[src/rtl/mips_muldiv_unit.sv]
// rtl/mips_muldiv_unit.sv - MIPS HI/LO multiply/divide unit
// Iterative shift-add multiplier and restoring divider, one operand bit per cycle.
package mips_pkg;
  typedef logic [5:0] funct_t;
  localparam funct_t FUNCT_MTHI  = 6'h11;
  localparam funct_t FUNCT_MTLO  = 6'h13;
  localparam funct_t FUNCT_MULT  = 6'h18;
  localparam funct_t FUNCT_MULTU = 6'h19;
  localparam funct_t FUNCT_DIV   = 6'h1A;
  localparam funct_t FUNCT_DIVU  = 6'h1B;
  localparam funct_t FUNCT_ADD   = 6'h20;
endpackage

module mips_muldiv_unit #(
  parameter int DATA_WIDTH = 32
) (
  input  logic                  clk,
  input  logic                  rst,
  input  logic                  start,
  input  mips_pkg::funct_t      funct,
  input  logic [DATA_WIDTH-1:0] rs_data,
  input  logic [DATA_WIDTH-1:0] rt_data,
  output logic                  busy,
  output logic                  done,
  output logic                  div_by_zero,
  output logic [DATA_WIDTH-1:0] hi,
  output logic [DATA_WIDTH-1:0] lo
);
  import mips_pkg::*;

  localparam int W  = DATA_WIDTH;
  localparam int CW = $clog2(W);

  typedef enum logic [1:0] {S_IDLE, S_MUL, S_DIV, S_FIN} state_t;

  state_t          state, state_nxt;
  logic [2*W:0]    acc;
  logic [2*W:0]    acc_nxt;
  logic [W-1:0]    opb;
  logic [CW-1:0]   cnt;
  logic            neg_q, neg_r, dbz_q;

  logic            accept, is_mul, is_div, is_signed, rt_zero, last;
  logic            a_neg, b_neg;
  logic [W-1:0]    a_mag, b_mag;
  logic [W:0]      mul_sum, div_shift, div_rem;
  logic            div_ge;
  logic [2*W-1:0]  prod, prod_fix;
  logic [W-1:0]    quot, rem, quot_fix, rem_fix;

  assign accept    = start && (state == S_IDLE || state == S_FIN);
  assign is_mul    = (funct == FUNCT_MULT) || (funct == FUNCT_MULTU);
  assign is_div    = (funct == FUNCT_DIV)  || (funct == FUNCT_DIVU);
  assign is_signed = (funct == FUNCT_MULT) || (funct == FUNCT_DIV);
  assign rt_zero   = (rt_data == '0);
  assign last      = (cnt == CW'(W - 1));

  assign a_neg = is_signed && rs_data[W-1];
  assign b_neg = is_signed && rt_data[W-1];
  assign a_mag = a_neg ? -rs_data : rs_data;
  assign b_mag = b_neg ? -rt_data : rt_data;

  // acc holds {partial/remainder (W+1), multiplier/quotient (W)} for both ops
  assign mul_sum   = acc[2*W:W] + (acc[0] ? {1'b0, opb} : {(W+1){1'b0}});
  assign div_shift = {acc[2*W-1:W], acc[W-1]};
  assign div_ge    = (div_shift >= {1'b0, opb});
  assign div_rem   = div_ge ? (div_shift - {1'b0, opb}) : div_shift;
  assign acc_nxt   = (state == S_MUL) ? {1'b0, mul_sum, acc[W-1:1]}
                                      : {div_rem, acc[W-2:0], div_ge};

  assign prod     = acc_nxt[2*W-1:0];
  assign prod_fix = neg_q ? -prod : prod;
  assign quot     = acc_nxt[W-1:0];
  assign rem      = acc_nxt[2*W-1:W];
  assign quot_fix = neg_q ? -quot : quot;
  assign rem_fix  = neg_r ? -rem : rem;

  always_ff @(posedge clk or posedge rst) begin
    if (rst) state <= S_IDLE;
    else     state <= state_nxt;
  end

  always_comb begin
    state_nxt = state;
    case (state)
      S_IDLE, S_FIN: begin
        state_nxt = S_IDLE;
        if (start && is_mul)      state_nxt = S_MUL;
        else if (start && is_div) state_nxt = rt_zero ? S_FIN : S_DIV;
      end
      S_MUL, S_DIV: if (last) state_nxt = S_FIN;
      default: state_nxt = S_IDLE;
    endcase
  end

  always_comb begin
    busy        = (state == S_MUL) || (state == S_DIV);
    done        = (state == S_FIN);
    div_by_zero = (state == S_FIN) && dbz_q;
  end

  always_ff @(posedge clk or posedge rst) begin
    if (rst) begin
      acc   <= '0;
      opb   <= '0;
      cnt   <= '0;
      neg_q <= 1'b0;
      neg_r <= 1'b0;
      dbz_q <= 1'b0;
      hi    <= '0;
      lo    <= '0;
    end else if (accept) begin
      if (is_mul || is_div) begin
        acc   <= {{(W+1){1'b0}}, a_mag};
        opb   <= b_mag;
        cnt   <= '0;
        neg_q <= a_neg ^ b_neg;
        neg_r <= a_neg;
        dbz_q <= is_div && rt_zero;
      end else if (funct == FUNCT_MTHI) begin
        hi <= rs_data;
      end else if (funct == FUNCT_MTLO) begin
        lo <= rs_data;
      end
    end else if (busy) begin
      acc <= acc_nxt;
      cnt <= cnt + CW'(1);
      // Final iteration writes the sign-corrected result in the same edge
      if (last && state == S_MUL) begin
        hi <= prod_fix[2*W-1:W];
        lo <= prod_fix[W-1:0];
      end else if (last) begin
        hi <= rem_fix;
        lo <= quot_fix;
      end
    end
  end

endmodule

[config.mk]
export PLATFORM = asap7
export DESIGN_NAME = mips_muldiv_unit
export DESIGN_NICKNAME = d
export VERILOG_FILES = /design/src/rtl/mips_muldiv_unit.sv
export SDC_FILE = /design/constraint.sdc
export NUM_CORES = 1
export LEC_CHECK = 0
export BUFFER_PORTS_ARGS = -buffer_cell BUFx2_ASAP7_75t_R
export CAP_MARGIN = 10
export CORE_UTILIZATION = 57
export CORNER = TC
export CTS_CLUSTER_SIZE = 30
export DETAILED_ROUTE_END_ITERATION = 16
export GPL_ROUTABILITY_DRIVEN = 0
export PLACE_DENSITY = 0.89
export SLEW_MARGIN = 5
export SYNTH_ARGS = -nofsm -noshare
export SYNTH_HDL_FRONTEND = slang
export SYNTH_SLANG_ARGS = --single-unit
[constraint.sdc]
# times in ps, capacitances in fF
create_clock -name clk -period 670 [get_ports clk]
set_input_delay 0 -clock clk [delete_from_list [all_inputs] [get_ports clk]]
set_output_delay 0 -clock clk [all_outputs]
set_load 5 [all_outputs]
==> run_results.csv, run 1 <==
group,metric,value,unit
run_status,outcome,"complete, but fails checks",
run_status,violations,"negative hold slack",
sta,fmax,1510,MHz
cells_and_area,syn_to_final_growth,15.0,%
logic_synthesis,synth_sequential_area_ratio,22.3,%
setup_path,timing.setup.critical_path_class,"reg2reg",
logic_synthesis,postSynthCellCount,2391,
setup_path,critical-path-max-stage-delay,81,ps
detailed_routing,antenna_left,0,
cells_and_area,final_nets,2923,
sta,post-route-period-util,98.9,%
sta,finalHoldViolations,2,
sta,maxSlewHeadroom,7.55,%
logic_synthesis,avg_inst_size_synth,0.122,sq um
cells_and_area,drive_above_1_share,43.1,%
global_routing,first_global_vias,23000,
die,fp.dieArea,604,sq um
clock_network,tritoncts_num_sinks,171,
placement,placed_cell_count,2816,
detailed_routing,detail_route.wirelength.m2,2400,um
pwr,power-per-cell-area,11300,nW/um^2
logic_synthesis,yosys_register_bits,171,
setup_path,ordered_cell_list_for_the_critical_path,"XNOR2x2, AND4x1, AO221x1, OAI22x1, AO31x2, OA211x2, BUFx3, AO21x1, OA22x2, AO221x1, OR4x1, OR5x1, AO22x1, XNOR2x2, OA21x2",
clock_network,cts_inserted_buffers,17,
setup_path,startpoint_type,"flop",
detailed_routing,vias,26500,
die,io_pins,140,
detailed_routing,drt-wirelength-per-cell,2.81,um
logic_synthesis,yosysUniqueCellTypes,39,
cells_and_area,final-instance-count-excl-fill,3027,
setup_path,slowest_stage,"DFFASRHQNx1_ASAP7_75t_R",
detailed_routing,first_pass_iters,5,
sta,worst_clock_skew,22.3,ps
global_routing,gr-usage-all-layers,16.5,%
logic_synthesis,synthArstFlopShare,100,%
clock_network,ctsLongestPathBuffers,2,
logic_synthesis,yosys_most_used_dff,"DFFASRHQNx1_ASAP7_75t_R",
logic_synthesis,post-synth-top-area-cell,"DFFASRHQNx1_ASAP7_75t_R",
global_routing,grt_first_pass_wirelength,12700,um
flow_run,timing.max_cap.violations,0,
placement,dpl.hpwl,6420,um
pwr,worst_ir_drop_on_vdd,5200,uV
cells_and_area,fin_util,66.2,%
sta,total_setup_violations_reported_at_the_end_of_the_flow,0,
sta,slew_viol_final,0,
detailed_routing,wl_m4,1690,um
cells_and_area,num_antenna_cells,0,
sta,totalNegativeSetupSlack,0,ps
die,initial_utilization,57.6,%
die,placementRows,83,
clock_network,tritoncts,"built",
detailed_routing,detail_route.drc_violations,0,
die,design.core.area,505,sq um
die,die_height,24.6,um
setup_path,worstPathMaxFanout,15,
detailed_routing,viasPerCell,8.74,
logic_synthesis,post_synth_instance_area,291,sq um
min_path,min-delay-path-class,"in2reg",
logic_synthesis,ys_warn_count,1,
clock_network,clock_latency_of_the_later_clocked_register_in_the_worst_skew_pair,96,ps
pwr,fin_total_pwr,3.76,mW
clock_network,clk_root_buffer_cell,"BUFx8_ASAP7_75t_R",
clock_network,ctsHtreeMaxLevel,4,
cells_and_area,layout.filler_cells,2270,
setup_path,critPathRequiredTime,736,ps
detailed_routing,dr_wl_m3,4100,um
setup_path,timing.critical_path.to_type,"flop",
logic_synthesis,synth_top_cells_by_area,"DFFASRHQNx1_ASAP7_75t_R, AO21x1_ASAP7_75t_R, XNOR2x2_ASAP7_75t_R, OA21x2_ASAP7_75t_R, AND2x2_ASAP7_75t_R",
sta,finalHoldWorstSlack,-0.452,ps
global_routing,grt_max_degree,87,
cells_and_area,layout.area.seq,64.8,sq um
sta,layout_min_cycle_time,663,ps
global_routing,grt_overflow_total,0,
die,floorplan.die.width,24.6,um
clock_network,clk_pin_slew_worst_paths,16,ps
logic_synthesis,synth_largest_type_area_fraction,22.3,%
detailed_routing,drt-initial-drc-count,938,
placement,buffer_ports.inserted,139,
pwr,leakagePower,270,nW
setup_path,arrival,729,ps
sta,tightest_slew,296,ps
sta,grt_setup_unrepaired,"no",
cells_and_area,multi_input_gate_area_in_the_final_layout,206,sq um
detailed_routing,wirelength,8510,um
synthesized netlist by cell type (44+ instances only):
cell type,number
OA21x2_ASAP7_75t_R,142
NAND2x1_ASAP7_75t_R,144
AND2x2_ASAP7_75t_R,158
OR3x1_ASAP7_75t_R,96
NOR2x1_ASAP7_75t_R,90
AO21x1_ASAP7_75t_R,279
XOR2x2_ASAP7_75t_R,73
OR2x2_ASAP7_75t_R,65
BUFx2_ASAP7_75t_R,170
OA211x2_ASAP7_75t_R,104
AOI21x1_ASAP7_75t_R,44
INVx1_ASAP7_75t_R,177
DFFASRHQNx1_ASAP7_75t_R,171
XNOR2x2_ASAP7_75t_R,131
OAI21x1_ASAP7_75t_R,64
AND3x1_ASAP7_75t_R,148
final timing paths:
check                      cells past startpoint  slack [ps]   startpoint  endpoint
max in group asynchronous                      7         491          rst     lo[2]
min in group asynchronous                      6           8          rst   acc[43]
hold reg to reg                                1          58       hi[19]    hi[19]
setup reg to reg                              15           7      acc[55]    hi[28]
hold / removal                                 6        -0.5  rt_data[14]   opb[14]
setup / recovery                              15           7      acc[55]    hi[28]
area by class of cell:
class                   count  share of cell area [%]
clock buffers              18                    1.65
repair buffers            438                    10.3
tie cells                 171                    2.24
clock inverters            14                    1.07
well taps                 166                    1.45
multi-input cells        1872                    61.5
flip-flops and latches    171                    19.4
inverters                 177                    2.33
registers in the layout (all words and copies together) (netlist names):
name / cells
state: 2
cnt: 5
hi: 32
neg_q: 1
neg_r: 1
opb: 32
acc: 65
lo: 32
dbz_q: 1
per-stage QoR:
stage	setup slack [ps]	cell area (sq um)
after floorplan	0.224	299
after global placement	23.8	312
after detailed placement	17.6	312
after CTS	13.8	334
after global routing	4.16	334
final	7.08	334
routing by layer:
layer,vias to the layer above,GRT usage [%]
M7,-,0
M5,18,4.14
M2,13800,36.7
M6,2,0.143
M4,302,6.63
M3,3016,33.0
M1,9267,-
critical path, delay by kind of cell, from the launching register on:
family,cells,cell delay (ps)
AO/OA/AOI/OAI,9,285
AND/OR/NAND/NOR,3,145
flip-flops,1,81
XOR/XNOR,2,73
buffers and inverters,1,44
kinds of logic after synthesis:
family          after synthesis  synth area share [%]
xor+xnor                    204                  11.3
other cells                   1                0.0151
flops                       171                  22.3
buf+inv                     347                  6.93
fa+ha+maj                    34                  1.59
compound gates              812                  32.0
simple gates                822                  25.9
timing repair:
action                     CTS  global route
gates resized for setup      0             2
hold endpoints to repair   210            17
setup buffers                0             4
hold buffers               174             1
setup endpoints to repair    0             6
power by group:
part           total, mW  switching [mW]  internal (mW)
Sequential         0.588           0.130          0.458
Clock              0.357           0.163          0.194
Combinational       2.82            1.53           1.29
cells in the final DEF (no fill, tap or decap), types with 90 or more instances in the layout:
cell type / instances
AO21x1_ASAP7_75t_R: 279
OR3x1_ASAP7_75t_R: 96
NOR2x1_ASAP7_75t_R: 90
NAND2x1_ASAP7_75t_R: 144
BUFx3_ASAP7_75t_R: 112
INVx1_ASAP7_75t_R: 176
AND2x2_ASAP7_75t_R: 158
DFFASRHQNx1_ASAP7_75t_R: 171
TIEHIx1_ASAP7_75t_R: 171
OA21x2_ASAP7_75t_R: 142
XNOR2x2_ASAP7_75t_R: 131
OA211x2_ASAP7_75t_R: 104
AND3x1_ASAP7_75t_R: 148
BUFx2_ASAP7_75t_R: 314
Note: power is estimated with default switching activity, not from simulation.
==> inputs of run 2 (changes only) <==
CELL_PAD_IN_SITES_DETAIL_PLACEMENT = 1   (was not set)
CELL_PAD_IN_SITES_GLOBAL_PLACEMENT = 1   (was not set)
CORE_UTILIZATION = 45   (was 57)
==> run_results.csv, run 2 (same netlist as run 1, synthesis figures left out) <==
group,metric,value,unit
detailed_routing,antenna_left,0,
pwr,power-per-cell-area,11400,nW/um^2
cells_and_area,fin_util,53.1,%
detailed_routing,first_pass_iters,5,
detailed_routing,top_layer,"M7",
clock_network,clk_pin_slew_worst_paths,15,ps
die,io_pins,140,
cells_and_area,layout_commonest_cell,"BUFx2_ASAP7_75t_R",
sta,worst_clock_skew,16.5,ps
sta,post-route-period-util,98.5,%
sta,slew_viol_final,0,
setup_path,reg2regPathDepth,18,
cells_and_area,drive_above_1_share,43.6,%
cells_and_area,syn_to_final_growth,16.5,%
sta,totalNegativeSetupSlack,0,ps
sta,tightest_slew,317,ps
global_routing,grt_max_degree,89,
global_routing,grt_first_pass_wirelength,14500,um
detailed_routing,dr_wl_m3,4920,um
cells_and_area,largest_register_ff_count,65,
setup_path,worst_r2r_endpoint,"hi[24]",
flow_run,timing.max_cap.violations,0,
clock_network,clock_latency_of_the_later_clocked_register_in_the_worst_skew_pair,94,ps
setup_path,crit_buf_inv,5,
setup_path,timing.critical_path.from,"acc[57]",
setup_path,critical-path-max-stage-delay,74,ps
setup_path,worstPathMaxFanout,19,
placement,dpl.hpwl,7110,um
die,die_height,27.4,um
detailed_routing,drt-wirelength-per-cell,3.19,um
clock_network,ctsLongestPathBuffers,2,
setup_path,critPathTopFamily,"compound AO/OA/AOI/OAI gates",
placement,dpl-instance-area,315,sq um
setup_path,timing.critical_path.mode_cell,"BUFx3_ASAP7_75t_R",
clock_network,cts_inserted_buffers,17,
cells_and_area,post-route-cell-area,338,sq um
setup_path,r2r_slack,10,ps
cells_and_area,registers.top_by_ff_count,"acc",
placement,placed_cell_count,2890,
clock_network,clk_root_buffer_cell,"BUFx8_ASAP7_75t_R",
detailed_routing,viasPerCell,8.66,
placement,buffer_ports.inserted,139,
die,floorplan.die.width,27.4,um
setup_path,timing.critical_path.to_type,"flop",
die,placementRows,93,
setup_path,critPathRequiredTime,729,ps
detailed_routing,detail_route.drc_violations,0,
sta,fmax,1520,MHz
sta,grt_setup_unrepaired,"yes",
pwr,leakagePower,273,nW
detailed_routing,wl_m4,1530,um
pwr,fin_total_pwr,3.85,mW
cells_and_area,layout.cells.most_common_list,"BUFx2_ASAP7_75t_R, AO21x1_ASAP7_75t_R, INVx1_ASAP7_75t_R",
setup_path,slowest_stage,"DFFASRHQNx1_ASAP7_75t_R",
sta,maxSlewHeadroom,0.964,%
clock_network,tritoncts_num_sinks,171,
sta,finalHoldViolations,0,
cells_and_area,num_antenna_cells,0,
die,fp.dieArea,751,sq um
global_routing,grt_overflow_total,0,
global_routing,gr-usage-all-layers,15.5,%
detailed_routing,drt-initial-drc-count,760,
clock_network,ctsHtreeMaxLevel,4,
setup_path,arrival,719,ps
setup_path,startpoint_type,"flop",
min_path,min-delay-path-class,"in2async",
setup_path,ordered_cell_list_for_the_critical_path,"BUFx3, INVx1, AO22x1, AO32x1, BUFx3, OAI22x1, AO31x2, OA211x2, BUFx12f, AO21x1, BUFx3, NAND3x1, AND2x2, OR3x1, OA31x2, XNOR2x2, OA211x2, AOI21x1",
detailed_routing,detail_route.wirelength.m2,3160,um
sta,total_setup_violations_reported_at_the_end_of_the_flow,0,
run_status,outcome,"complete, no violations",
setup_path,timing.setup.critical_path_class,"reg2reg",
detailed_routing,vias,27000,
sta,layout_min_cycle_time,660,ps
cells_and_area,final-instance-count-excl-fill,3116,
die,design.core.area,637,sq um
pwr,worst_ir_drop_on_vdd,4360,uV
cells_and_area,final_nets,2945,
detailed_routing,wirelength,9950,um
die,initial_utilization,45.6,%
clock_network,tritoncts,"built",
setup_path,worstReg2RegStart,"acc[57]",
global_routing,first_global_vias,24100,
==> run 2: changes by cell type in the layout (fill, tap and decap cells not counted), moves of 2 or more <==
cell,change
BUFx2_ASAP7_75t_R,+15
BUFx3_ASAP7_75t_R,+2
BUFx6f_ASAP7_75t_R,+4
CKINVDCx10_ASAP7_75t_R,+2
INVx8_ASAP7_75t_R,-2
==> run 2: area by class of cell <==
type | instances | area (sq um)
repair buffers | 460 | 36.6
well taps | 233 | 6.79
multi-input cells | 1872 | 206
tie cells | 171 | 7.48
inverters | 177 | 7.79
clock buffers | 18 | 5.51
flip-flops and latches | 171 | 64.8
clock inverters | 14 | 3.75
fillers | 4602 | 299
==> run 2: through the flow <==
| step | hold WS, ps | setup WS [ps] |
|---|---|---|
| 2_1_floorplan | 9.83 | 0.224 |
| 3_3_place_gp | 32.0 | 20.3 |
| 3_5_place_dp | 34.7 | 12.2 |
| 4_1_cts | 0.120 | 10.3 |
| 5_1_grt | 0.906 | -4.58 |
| 6_report | 4.27 | 9.98 |
==> run 2: tightest hold or removal path, stage by stage <==
cell and delay [ps]:
BUFx2_ASAP7_75t_R 15, BUFx2_ASAP7_75t_R 17, BUFx2_ASAP7_75t_R 17, BUFx2_ASAP7_75t_R 17, BUFx2_ASAP7_75t_R 20, INVx4_ASAP7_75t_R 33
==> run 2: how the worst max path moves through the flow <==
stage	end	slack, ps	cells after the start
3_5_place_dp	hi[28]	12	17
5_1_grt	hi[28]	-5	17
2_1_floorplan	hi[28]	0.2	20
6_report	hi[24]	10	18
4_1_cts	hi[28]	10	17
3_3_place_gp	state[0]	20	15
==> run 2: report_power, final <==
part / leakage (nW) / total (mW) / internal, mW / switching [mW]
Sequential: 28.5 / 0.580 / 0.458 / 0.122
Combinational: 233 / 2.90 / 1.32 / 1.59
Clock: 11.3 / 0.364 / 0.194 / 0.169
Total: 273 / 3.85 / 1.97 / 1.88
==> run 2: routing by layer <==
| layer | global-route usage, % | vias up |
|---|---|---|
| M1 | - | 9311 |
| M2 | 35.0 | 14800 |
| M3 | 31.8 | 2635 |
| M4 | 4.66 | 244 |
| M5 | 3.58 | 10 |
| M6 | 0.0492 | 4 |
| M7 | 0.111 | - |
==> run 2: what timing repair did <==
action,CTS,global route
gates resized for setup,0,4
setup buffers,0,4
endpoints found under the hold margin,211,4
hold buffers,187,3
endpoints found under the setup margin,0,4
==> inputs of run 3 (changes only) <==
CORE_UTILIZATION = 50   (was 45)
PLACE_DENSITY = 0.93   (was 0.89)
clock period = 655 ps   (was 670 ps; I/O delays follow)
==> run_results.csv, run 3 (same netlist as run 1, synthesis figures left out) <==
group,metric,value,unit
placement,buffer_ports.inserted,139,
sta,total_setup_violations_reported_at_the_end_of_the_flow,0,
placement,dp_worst_slack,12.9,ps
setup_path,timing.setup.critical_path_class,"reg2reg",
die,placementRows,88,
clock_network,clk_root_buffer_cell,"BUFx8_ASAP7_75t_R",
clock_network,clock_latency_of_the_later_clocked_register_in_the_worst_skew_pair,88,ps
pwr,power-per-cell-area,11800,nW/um^2
min_path,worstHoldEndpoint,"opb[0]",
setup_path,crit_buf_inv,2,
detailed_routing,antenna_left,0,
sta,slew_viol_final,0,
cells_and_area,largest_register_ff_count,65,
detailed_routing,wirelength,10300,um
cells_and_area,syn_to_final_growth,15.7,%
setup_path,worstPathMaxFanout,11,
sta,fmax,1550,MHz
sta,worst_clock_skew,11.6,ps
setup_path,r2r_slack,8,ps
clock_network,ctsLongestPathBuffers,2,
clock_network,tritoncts,"built",
global_routing,grt_first_pass_wirelength,14900,um
die,design.core.area,571,sq um
min_path,timing.hold.worst.start,"rt_data[0]",
die,fp.dieArea,682,sq um
setup_path,slowest_stage,"DFFASRHQNx1_ASAP7_75t_R",
setup_path,arrival,708,ps
cells_and_area,registers.top_by_ff_count,"acc",
detailed_routing,drt-wirelength-per-cell,3.38,um
die,io_pins,140,
cells_and_area,fin_util,58.9,%
pwr,worst_ir_drop_on_vdd,4080,uV
clock_network,cts_inserted_buffers,17,
die,floorplan.die.width,26.1,um
detailed_routing,viasPerCell,9.01,
sta,post-route-period-util,98.7,%
sta,finalHoldViolations,0,
die,die_height,26.1,um
clock_network,tritoncts_num_sinks,171,
setup_path,ordered_cell_list_for_the_critical_path,"BUFx6f, BUFx6f, NOR2x1, XNOR2x2, AO32x1, AND4x1, OA211x2, OR3x1, XOR2x2, OA22x2, AO221x1, OR4x1, OR5x1, AO22x1, XNOR2x2, OA21x2",
die,initial_utilization,50.9,%
setup_path,startpoint_type,"flop",
setup_path,timing.critical_path.to_type,"flop",
setup_path,critical-path-max-stage-delay,76,ps
detailed_routing,first_pass_iters,6,
cells_and_area,num_antenna_cells,0,
sta,totalNegativeSetupSlack,0,ps
sta,layout_min_cycle_time,647,ps
detailed_routing,drt-initial-drc-count,812,
cells_and_area,layout_commonest_cell,"BUFx2_ASAP7_75t_R",
sta,layout_setup_ws,8.46,ps
detailed_routing,vias,27500,
placement,dpl-instance-area,313,sq um
global_routing,grt_max_degree,104,
clock_network,ctsHtreeMaxLevel,4,
run_status,outcome,"complete, no violations",
setup_path,worstReg2RegStart,"acc[0]",
sta,maxSlewHeadroom,22.1,%
cells_and_area,final_nets,2944,
placement,dpl.hpwl,7220,um
pwr,leakagePower,274,nW
setup_path,critPathRequiredTime,717,ps
global_routing,grt_overflow_total,0,
global_routing,gr-usage-all-layers,17.8,%
sta,tightest_slew,249,ps
clock_network,clk_pin_slew_worst_paths,14,ps
cells_and_area,layout.cells.most_common_list,"BUFx2_ASAP7_75t_R, AO21x1_ASAP7_75t_R, INVx1_ASAP7_75t_R",
cells_and_area,post-route-cell-area,336,sq um
flow_run,timing.max_cap.violations,0,
min_path,hold_path_depth,5,
setup_path,timing.critical_path.from,"acc[0]",
global_routing,first_global_vias,24900,
cells_and_area,drive_above_1_share,43.7,%
min_path,min-delay-path-class,"in2reg",
setup_path,worst_r2r_endpoint,"hi[28]",
setup_path,critPathTopFamily,"compound AO/OA/AOI/OAI gates",
detailed_routing,detail_route.drc_violations,0,
setup_path,reg2regPathDepth,16,
==> run 3: cell count changes in the layout (fill, tap and decap cells not counted), sizes merged <==
| cell | change |
|---|---|
| INV | +2 |
| CKINVDC | -5 |
| BUF | +2 |
==> run 3: area by class of cell <==
class | count | area, sq um
inverter | 177 | 7.81
tap | 176 | 5.13
fill | 4236 | 235
timing repair buffer | 459 | 37.1
clock buffer | 21 | 5.83
clock inverter | 11 | 2.27
sequential | 171 | 64.8
tie | 171 | 7.48
multi-input combinational | 1872 | 206
==> run 3: worst max path at each step <==
stage                        end  slack (ps)  cells past startpoint
after floorplan           hi[28]         -11                     20
after global placement    hi[28]          14                     14
after detailed placement  hi[28]          13                     14
after CTS                 hi[28]           9                     14
after global routing      hi[28]        -0.6                     17
final                     hi[28]           8                     16
==> run 3: power by group <==
group / switching (mW) / internal, mW / leakage (nW)
logic: 1.63 / 1.35 / 234
registers: 0.144 / 0.469 / 28.5
clock network: 0.156 / 0.199 / 10.7
total: 1.93 / 2.02 / 274
==> run 3: worst reg2reg max path, stage by stage (launching register included) <==
cell and delay [ps]:
DFFASRHQNx1_ASAP7_75t_R 76, BUFx6f_ASAP7_75t_R 35, BUFx6f_ASAP7_75t_R 33, NOR2x1_ASAP7_75t_R 19, XNOR2x2_ASAP7_75t_R 47, AO32x1_ASAP7_75t_R 45, AND4x1_ASAP7_75t_R 23, OA211x2_ASAP7_75t_R 35
OR3x1_ASAP7_75t_R 39, XOR2x2_ASAP7_75t_R 31, OA22x2_ASAP7_75t_R 32, AO221x1_ASAP7_75t_R 37, OR4x1_ASAP7_75t_R 46, OR5x1_ASAP7_75t_R 47, AO22x1_ASAP7_75t_R 31, XNOR2x2_ASAP7_75t_R 30
OA21x2_ASAP7_75t_R 20
==> run 3: what timing repair did <==
| item | CTS | global route |
|---|---|---|
| setup buffers | 0 | 7 |
| setup endpoints to repair | 0 | 17 |
| endpoints found under the hold margin | 223 | 25 |
| hold buffers | 173 | 4 |
| resized for setup | 0 | 9 |
==> run 3: per-layer routing <==
metal	GRT usage [%]	wire length, um	vias to the layer above
M7	0	0	-
M6	0	15	0
M5	5.25	459	11
M4	6.43	1790	382
M3	36.4	5030	2918
M2	38.6	3020	14900
M1	-	-	9309
==> run 3: per-stage QoR <==
stage	cells	hold slack (ps)	total power, mW
3_5_place_dp	2840	34.6	3.44
3_3_place_gp	2840	32.0	3.38
2_1_floorplan	2561	9.83	2.94
4_1_cts	3045	0.442	3.84
6_report	3058	2.24	3.95
5_1_grt	3058	0.0337	4.03
